File: config.mk
export PLATFORM = asap7
export DESIGN_NAME = alu_result_stage
export DESIGN_NICKNAME = d
export VERILOG_FILES = /design/src/rtl/alu_result_stage.sv
export SDC_FILE = /design/constraint.sdc
export NUM_CORES = 1
export LEC_CHECK = 0
export BUFFER_PORTS_ARGS = -buffer_cell BUFx4_ASAP7_75t_R
export CORE_AREA = 1.5 1.5 10.4 7.1
export CORNER = BC
export CTS_CLUSTER_DIAMETER = 20
export DETAILED_ROUTE_END_ITERATION = 12
export DIE_AREA = 0 0 11.9 8.6
export PLACE_DENSITY = 0.79
export SETUP_SLACK_MARGIN = 20.0
export SLEW_MARGIN = 20
export SYNTH_ARGS = -nofsm -noshare
export SYNTH_HDL_FRONTEND = slang
export SYNTH_SLANG_ARGS = --single-unit
File: constraint.sdc
# times in ps, capacitances in fF
create_clock -name clk -period 195 [get_ports clk]
set_clock_uncertainty 10 [all_clocks]
set_input_delay 19.5 -clock clk [delete_from_list [all_inputs] [get_ports clk]]
set_output_delay 19.5 -clock clk [all_outputs]
set_load 1 [all_outputs]
File: src/rtl/alu_result_stage.sv
// rtl/alu_result_stage.sv - ALU result stage: saturation, flag generation, accumulator, result FIFO
module alu_result_stage #(
  parameter int DEPTH    = 2,
  parameter bit SATURATE = 1'b0
) (
  input  logic       clk,
  input  logic       rst,
  input  logic       in_valid,
  output logic       in_ready,
  input  logic [7:0] in_sum,
  input  logic       in_overflow,
  input  logic       in_acc_we,
  input  logic       in_flag_we,
  input  logic       clr_sticky,
  output logic       out_valid,
  input  logic       out_ready,
  output logic [7:0] out_data,
  output logic [2:0] out_flags,
  output logic [7:0] acc,
  output logic       flag_z,
  output logic       flag_n,
  output logic       flag_v,
  output logic       sticky_v
);

  localparam int AW = $clog2(DEPTH);
  localparam int CW = AW + 1;
  localparam logic [CW-1:0] FULL_COUNT = CW'(DEPTH);

  logic [CW-1:0] count;
  logic [AW-1:0] wr_ptr;
  logic [AW-1:0] rd_ptr;
  logic [10:0]   mem [DEPTH];

  logic       accept;
  logic       pop;
  logic [7:0] r;
  logic       z;
  logic       n;
  logic       v;

  // in_ready depends only on registered occupancy, never on out_ready
  assign in_ready  = (count < FULL_COUNT) && !rst;
  assign out_valid = (count != '0);
  assign accept    = in_valid && in_ready;
  assign pop       = out_valid && out_ready;

  // A negative raw sum with overflow means the true result was positive
  always_comb begin
    r = in_sum;
    if (SATURATE && in_overflow) begin
      r = in_sum[7] ? 8'h7F : 8'h80;
    end
  end

  assign z = (r == 8'h00);
  assign n = r[7];
  assign v = in_overflow;

  always_ff @(posedge clk) begin
    if (rst) begin
      count    <= '0;
      wr_ptr   <= '0;
      rd_ptr   <= '0;
      acc      <= 8'h00;
      flag_z   <= 1'b0;
      flag_n   <= 1'b0;
      flag_v   <= 1'b0;
      sticky_v <= 1'b0;
    end else begin
      if (accept) wr_ptr <= wr_ptr + 1'b1;
      if (pop)    rd_ptr <= rd_ptr + 1'b1;
      case ({accept, pop})
        2'b10:   count <= count + 1'b1;
        2'b01:   count <= count - 1'b1;
        default: count <= count;
      endcase
      if (accept && in_acc_we) acc <= r;
      if (accept && in_flag_we) begin
        flag_z <= z;
        flag_n <= n;
        flag_v <= v;
      end
      // Set wins over clear so an overflow is never lost
      if (accept && v)     sticky_v <= 1'b1;
      else if (clr_sticky) sticky_v <= 1'b0;
    end
  end

  always_ff @(posedge clk) begin
    if (accept) mem[wr_ptr] <= {r, z, n, v};
  end

  assign out_data  = out_valid ? mem[rd_ptr][10:3] : 8'h00;
  assign out_flags = out_valid ? mem[rd_ptr][2:0]  : 3'b000;

endmodule

==> PnR_summary.wiki, run 1 <==
{| class="wikitable"
! Metric !! Value
|-
| Result of the run || finished clean
|-
| Via count of the first global-routing pass || 1765
|-
| Proportion of register bits with asynchronous set or reset after synthesis || 0%
|-
| Layout cell share with drive strength beyond 1 || between 40% and 50%
|-
| Maximum achievable frequency || 5.32 GHz
|-
| Area enclosed by the die boundary || 102 um^2
|-
| Global-route wire length before repair || 838 um
|-
| Number of endpoints failing setup at the final stage || 0
|-
| First DRT Iteration DRCs || 73
|-
| Worst-margin pin slew || roughly 54 ps
|-
| Final Net Count || 266
|-
| Worst slew slack as a fraction of its limit || between 80% and 90%
|-
| Post-synth top area cell || DFFHQNx1_ASAP7_75t_R
|-
| Ranking of synthesized cells by area || DFFHQNx1_ASAP7_75t_R, OA211x2_ASAP7_75t_R, OR4x1_ASAP7_75t_R
|-
| Primary flip-flop cell chosen by synthesis mapping || DFFHQNx1_ASAP7_75t_R
|-
| WP data arrival || roughly 160 ps
|-
| Max Cap Violations || 0
|-
| Area share of the largest cell type after synthesis || 43.1%
|-
| Post-route minimum period || 188 ps
|-
| Number of buffers created by CTS || 5
|-
| Cell-by-cell trace of the critical path || BUFx6f -> NAND2x1 -> OA211x2 -> BUFx4f
|-
| Total number of clock tree sinks || 37
|-
| CTS HTree Levels || 2
|-
| Latest clock arrival within the worst-skew pair || 38 ps
|-
| Worst hold-check path type || in2reg
|-
| Pre-antenna DRT Iters || 4
|-
| M4 layer usage reported by global route || 2.48%
|-
| Peak per-stage delay on the critical path || ~50 ps
|-
| Core Footprint || about 48 um^2
|-
| Grt M3 use || 10.9%
|-
| Number of rows created at floorplan || 20
|-
| DRC Markers || 0
|-
| Syn Nets || 216
|-
| Initial core utilization || 52.4%
|-
| R2r startpoint || count[1]$_SDFFE_PP0P_
|-
| Count of distinct cell types in the synthesized netlist || 21
|-
| Final worst-path setup slack || slightly above 7 ps
|-
| IO Port Bufs || 40
|-
| Largest net degree at the start of global routing || 26
|-
| Endpoint kind of the worst setup timing path || primary output
|-
| Required time at the worst-slack endpoint || 166 ps
|-
| Synthesized cell area || 25.0 um^2
|-
| Worst Setup Start Kind || register
|-
| Die Wd || 11.9 um
|-
| Mean post-synth cell area || 0.125 um^2
|-
| Floorplan die height || between 8 and 9 um
|-
| Vias per inst || 6.91
|-
| Synthesized instance count || 200
|-
| Maximum number of buffers from clock root to sink || 2
|-
| Cell total after placement || between 200 and 300
|-
| IR Drop Worst-Case VDD || approximately 0.0085 V
|-
| Library cell used as clock root buffer || BUFx2_ASAP7_75t_R
|-
| Clock-pin transition on the worst setup and hold timing paths || 24 ps
|-
| Weighted congestion at the end of routability-driven global placement || 0.517
|-
| Non-filler instance count after layout || 290
|-
| Busiest metal layer after global routing || M2
|-
| Antenna viol nets, final || 0
|-
| Area growth from synthesis to layout || 27.2%
|-
| Storage element area || 10.8 um^2
|-
| Final hold vios || 0
|-
| Number of pins exceeding their max-slew limit in the final report || 0
|-
| Slowest CP cell || DFFHQNx2_ASAP7_75t_R
|-
| Leak Pwr || 20.8 nW
|-
| Count of buffering cells on the critical path with inverters included || 2
|-
| Power density relative to cell area || 23200 nW/um^2
|-
| Setup_tns || 0 ps
|-
| Routed length per instance || around 1.9 um
|-
| HP Start || in_sum[6]
|-
| Count of boundary I/O pins || slightly above 40
|-
| Worst slack at placement || between 15 and 20 ps
|-
| Number of storage elements in the synthesis netlist || 37
|-
| Area taken by multi-input logic gates || 11.7 um^2
|-
| Final worst-path cycle share || between 90 and 100%
|-
| Highest fanout seen on the critical path || 5
|-
| Detailed Place HPWL || ~380 um
|-
| Number of antenna cells inserted || 0
|-
| Tot GR Track Use || 6.37%
|-
| Class of the most critical setup path || reg2out
|-
| # fillers || approximately 260
|-
| Share of synthesized area occupied by flip-flops and latches || 43.1%
|-
| Cell type group with the largest total delay on the critical path || flip-flops
|-
| RSZ-0062 raised after global routing || yes
|-
| TritonCTS clock tree || done
|-
| Worst reg2reg setup slack || 28 ps
|-
| Overflow left after global routing || 0
|-
| GR Layer Usage M2 || 15.8%
|-
| Count of warnings emitted by yosys || 1
|-
| Total Wirelength || 540 um
|-
| Number of vias after detailed routing || 2004
|}
where the power goes:
group	leakage [nW]	total [mW]	switching [mW]	internal [mW]
registers	5.89	0.386	0.0227	0.363
logic	14.6	0.211	0.0917	0.119
clock network	0.348	0.144	0.0901	0.0535
cells in the mapped netlist, types with 4 or more instances:
library cell	n
AND3x1_ASAP7_75t_R	5
OA211x2_ASAP7_75t_R	21
INVx1_ASAP7_75t_R	36
BUFx2_ASAP7_75t_R	11
OR4x1_ASAP7_75t_R	22
NAND2x1_ASAP7_75t_R	11
OA21x2_ASAP7_75t_R	14
AND4x1_ASAP7_75t_R	8
AO21x1_ASAP7_75t_R	9
AND2x2_ASAP7_75t_R	5
DFFHQNx1_ASAP7_75t_R	37
BUFx3_ASAP7_75t_R	4
worst paths after layout:
path | cells after the start | end
worst max-delay path | 4 | out_data[7]
worst min-delay path | 3 | mem[0][9]$_DFFE_PP_
worst max register to register | 5 | mem[0][7]$_DFFE_PP_
worst min register to register | 1 | mem[1][2]$_DFFE_PP_
flip-flops by register name (all words and copies together), names as in the netlist, named ones only:
name / flops
flag_z: 1
rd_ptr: 1
flag_n: 1
count: 2
acc: 8
flag_v: 1
mem: 20
wr_ptr: 1
sticky_v: 1
worst reg2reg max path: cells and delay by family (launching register included):
family          cells  stage delay [ps]
compound gates      1               13
buf+inv             2               39
flops               1               49
simple gates        2               49
per-layer routing:
layer  wire (um)  share of wire, %  vias up
M7             0                 0        -
M4            63                12       28
M2           225                42     1049
M3           230                43      134
M1             -                 -      793
M5            20               3.7        0
M6             0                 0        0
timing repair:
action | CTS | global route
hold endpoints to repair | 5 | 0
hold buffers | 6 | 0
pin swaps | 13 | 8
setup buffers | 2 | 1
gates cloned | 2 | 1
setup endpoints to repair | 12 | 32
resized for setup | 23 | 6
per-stage QoR:
step / hold WS (ps) / instance area, um^2 / power, mW / utilization, %
floorplan: 16.1 / 25.0 / 0.540 / -
global placement: 24.9 / 29.7 / 0.589 / 62.0
detailed placement: 25.2 / 29.7 / 0.591 / 62.0
CTS: 0.551 / 31.5 / 0.739 / 65.8
global route: 0.392 / 31.9 / 0.761 / 66.6
finish: 1.17 / 31.9 / 0.740 / 66.6
logic make-up after synthesis:
family	after synthesis	synth area share [%]
simple gates	59	22.8
buf+inv	52	11.5
compound gates	51	22.0
flops	37	43.1
xor+xnor	1	0.640
placed cells by master, fill, tap and decap left out, types with 2 or more instances in the layout:
| master | instances |
|---|---|
| NAND2x2_ASAP7_75t_R | 2 |
| BUFx3_ASAP7_75t_R | 10 |
| BUFx6f_ASAP7_75t_R | 10 |
| OR4x1_ASAP7_75t_R | 22 |
| AND4x1_ASAP7_75t_R | 8 |
| OR5x1_ASAP7_75t_R | 2 |
| AND2x2_ASAP7_75t_R | 5 |
| OR3x1_ASAP7_75t_R | 2 |
| OAI21x1_ASAP7_75t_R | 3 |
| OA211x2_ASAP7_75t_R | 21 |
| AND3x1_ASAP7_75t_R | 3 |
| BUFx4f_ASAP7_75t_R | 4 |
| OA21x2_ASAP7_75t_R | 14 |
| DFFHQNx2_ASAP7_75t_R | 2 |
| DFFHQNx1_ASAP7_75t_R | 35 |
| NAND2x1_ASAP7_75t_R | 11 |
| AOI21x1_ASAP7_75t_R | 3 |
| INVx1_ASAP7_75t_R | 36 |
| AO21x1_ASAP7_75t_R | 9 |
| NOR2x1_ASAP7_75t_R | 3 |
| BUFx2_ASAP7_75t_R | 12 |
| BUFx4_ASAP7_75t_R | 29 |
area by class of cell:
| cell class | count | share of cell area, % |
|---|---|---|
| multi-input combinational | 112 | 36.6 |
| sequential | 37 | 34.0 |
| timing repair buffer | 58 | 19.1 |
| inverter | 36 | 4.94 |
| tap | 40 | 3.66 |
| clock buffer | 7 | 1.74 |
(Power assumes the default switching activity.)
==> run 2, diff against run 1 <==
Settings changed: MAX_ROUTING_LAYER set to M5.
==> run 2 against run 1 <==
  * Hold slack improved by 0.10 ps
  * Routed wire length is 0.93% higher
  * Flip-flop and latch count stayed put
  * Critical path depth unchanged
  * Critical endpoint unchanged
  * Largest cell class unchanged
  * Highest routed layer unchanged
==> PnR_summary.wiki, run 2 (synthesis results as in run 1) <==
{| class="wikitable"
! Metric !! Value
|-
| Total Wirelength || 545 um
|-
| Via count of the first global-routing pass || about 1800
|-
| # fillers || 253
|-
| Die Wd || 11.9 um
|-
| Pre-antenna DRT Iters || 3
|-
| Tot GR Track Use || 8.42%
|-
| Latest clock arrival within the worst-skew pair || ~39 ps
|-
| Number of endpoints failing setup at the final stage || 0
|-
| TritonCTS clock tree || done
|-
| Clock-pin transition on the worst setup and hold timing paths || 25 ps
|-
| Most frequent cells in the layout || INVx1_ASAP7_75t_R, DFFHQNx1_ASAP7_75t_R, BUFx4_ASAP7_75t_R
|-
| Highest fanout seen on the critical path || 5
|-
| Number of buffers created by CTS || 5
|-
| Floorplan die height || between 8 and 9 um
|-
| Weighted congestion at the end of routability-driven global placement || 0.573
|-
| Most common cell after layout, fill and taps aside || INVx1_ASAP7_75t_R
|-
| Total number of clock tree sinks || 37
|-
| Final hold vios || 0
|-
| Required time at the worst-slack endpoint || 166 ps
|-
| Result of the run || finished clean
|-
| Largest registers in the final layout || mem: 20 flops, acc: 8 flops, count: 2 flops
|-
| Number of rows created at floorplan || 20
|-
| Area after DPL || 29.7 um^2
|-
| Initial core utilization || 52.4%
|-
| Max reg flops || 20
|-
| Routed length per instance || ~1.8 um
|-
| Detailed Place HPWL || around 370 um
|-
| Peak per-stage delay on the critical path || 52 ps
|-
| Number of pins exceeding their max-slew limit in the final report || 0
|-
| Antenna viol nets, final || 0
|-
| Worst hold-check path type || in2reg
|-
| Largest net degree at the start of global routing || 26
|-
| Worst-margin pin slew || roughly 54 ps
|-
| Overflow left after global routing || 0
|-
| Core Footprint || 47.8 um^2
|-
| Maximum number of buffers from clock root to sink || 2
|-
| Register with the highest flop count || mem
|-
| Slowest CP cell || DFFHQNx2_ASAP7_75t_R
|-
| Endpoint kind of the worst setup timing path || primary output
|-
| IO Port Bufs || 40
|-
| WP data arrival || 159 ps
|-
| Count of boundary I/O pins || 41
|-
| DRC Markers || 0
|-
| Worst Setup Start Kind || register
|-
| IR Drop Worst-Case VDD || 0.00838 V
|-
| Maximum achievable frequency || 5.31 GHz
|-
| Max Cap Violations || 0
|-
| Layout cell share with drive strength beyond 1 || 45.9%
|-
| Class of the most critical setup path || reg2out
|-
| Final Net Count || 270
|-
| Area enclosed by the die boundary || 102 um^2
|-
| Power density relative to cell area || 24800 nW/um^2
|-
| Vias per inst || 6.81
|-
| Final instance area || 32.6 um^2
|-
| First DRT Iteration DRCs || 56
|-
| Post-route minimum period || 188 ps
|-
| Leak Pwr || 21.5 nW
|-
| Global-route wire length before repair || between 800 and 900 um
|-
| Area growth from synthesis to layout || 30.0%
|-
| Number of antenna cells inserted || 0
|-
| Library cell used as clock root buffer || BUFx2_ASAP7_75t_R
|-
| RSZ-0062 raised after global routing || yes
|-
| Setup_tns || 0 ps
|-
| Final worst-path cycle share || 96.5%
|-
| Worst slew slack as a fraction of its limit || 83.2%
|-
| Storage element area || approximately 11 um^2
|-
| Area taken by multi-input logic gates || 11.7 um^2
|-
| Number of vias after detailed routing || 2008
|-
| CTS HTree Levels || 2
|-
| Cell-by-cell trace of the critical path || BUFx6f -> NAND2x1 -> OA211x2 -> BUFx4f
|}
## run 2: cell types whose count changed in the layout (fill, tap and decap cells not counted)
| cell | delta |
|---|---|
| AND2x2_ASAP7_75t_R | -1 |
| BUFx4f_ASAP7_75t_R | -1 |
| BUFx2_ASAP7_75t_R | +3 |
| AND3x2_ASAP7_75t_R | -1 |
| AND3x1_ASAP7_75t_R | +1 |
| BUFx3_ASAP7_75t_R | +1 |
| BUFx12_ASAP7_75t_R | +2 |
| AND2x4_ASAP7_75t_R | +1 |
## run 2: final timing paths
kind	startpoint	end	slack, ps	cells past startpoint
worst max-delay path	register	out_data[7]	7	4
worst min-delay path	in_sum[4]	mem[0][7]$_DFFE_PP_	1	3
worst max register to register	count[1]$_SDFFE_PP0P_	acc[0]$_SDFFE_PP0P_	30	4
worst min register to register	mem[1][2]$_DFFE_PP_	mem[1][2]$_DFFE_PP_	26	1
## run 2: critical path: cells and delay by family (launching register included)
family | cells | cell delay (ps)
AOI/OAI and AO/OA | 1 | 28
and+or+nand+nor | 1 | 6
DFF | 1 | 52
buffers and inverters | 2 | 32
## run 2: repair_timing
item	CTS	global route
hold buffers	9	0
setup buffers	2	2
gates cloned	2	1
pin swaps	11	7
endpoints found under the setup margin	12	36
endpoints found under the hold margin	6	0
gates resized for setup	23	6
## run 2: where the power goes
group | switching [mW] | total, mW | internal, mW
Clock | 0.0975 | 0.208 | 0.110
Sequential | 0.0236 | 0.386 | 0.363
Combinational | 0.0909 | 0.212 | 0.121
Total | 0.212 | 0.806 | 0.594
## run 2: final cells by class
type / count / share of cell area [%]
multi-input cells: 112 / 36.0
clock buffers: 8 / 2.78
well taps: 40 / 3.58
inverters: 36 / 4.84
flip-flops and latches: 37 / 33.2
repair buffers: 62 / 19.6
## run 2: per-layer routing
layer  track usage, %  up-vias  routed length (um)
M6                  -        0                   0
M5               2.64        0                  23
M7                  -        -                   0
M2               16.5     1060                 240
M4               2.20       29                  50
M1                  -      802                   -
M3               10.6      117                 230
## run 2: through the flow
step / hold slack [ps] / power, mW / cells / worst slack, ps / utilization (%)
3_3_place_gp: 25.0 / 0.590 / 271 / 21.6 / 62.0
3_5_place_dp: 25.2 / 0.591 / 271 / 17.8 / 62.0
5_1_grt: 0.393 / 0.825 / 295 / 2.56 / 68.1
2_1_floorplan: 16.1 / 0.540 / 200 / 30.6 / -
4_1_cts: 0.271 / 0.802 / 292 / 4.01 / 67.0
6_report: 1.27 / 0.806 / 295 / 6.81 / 68.1
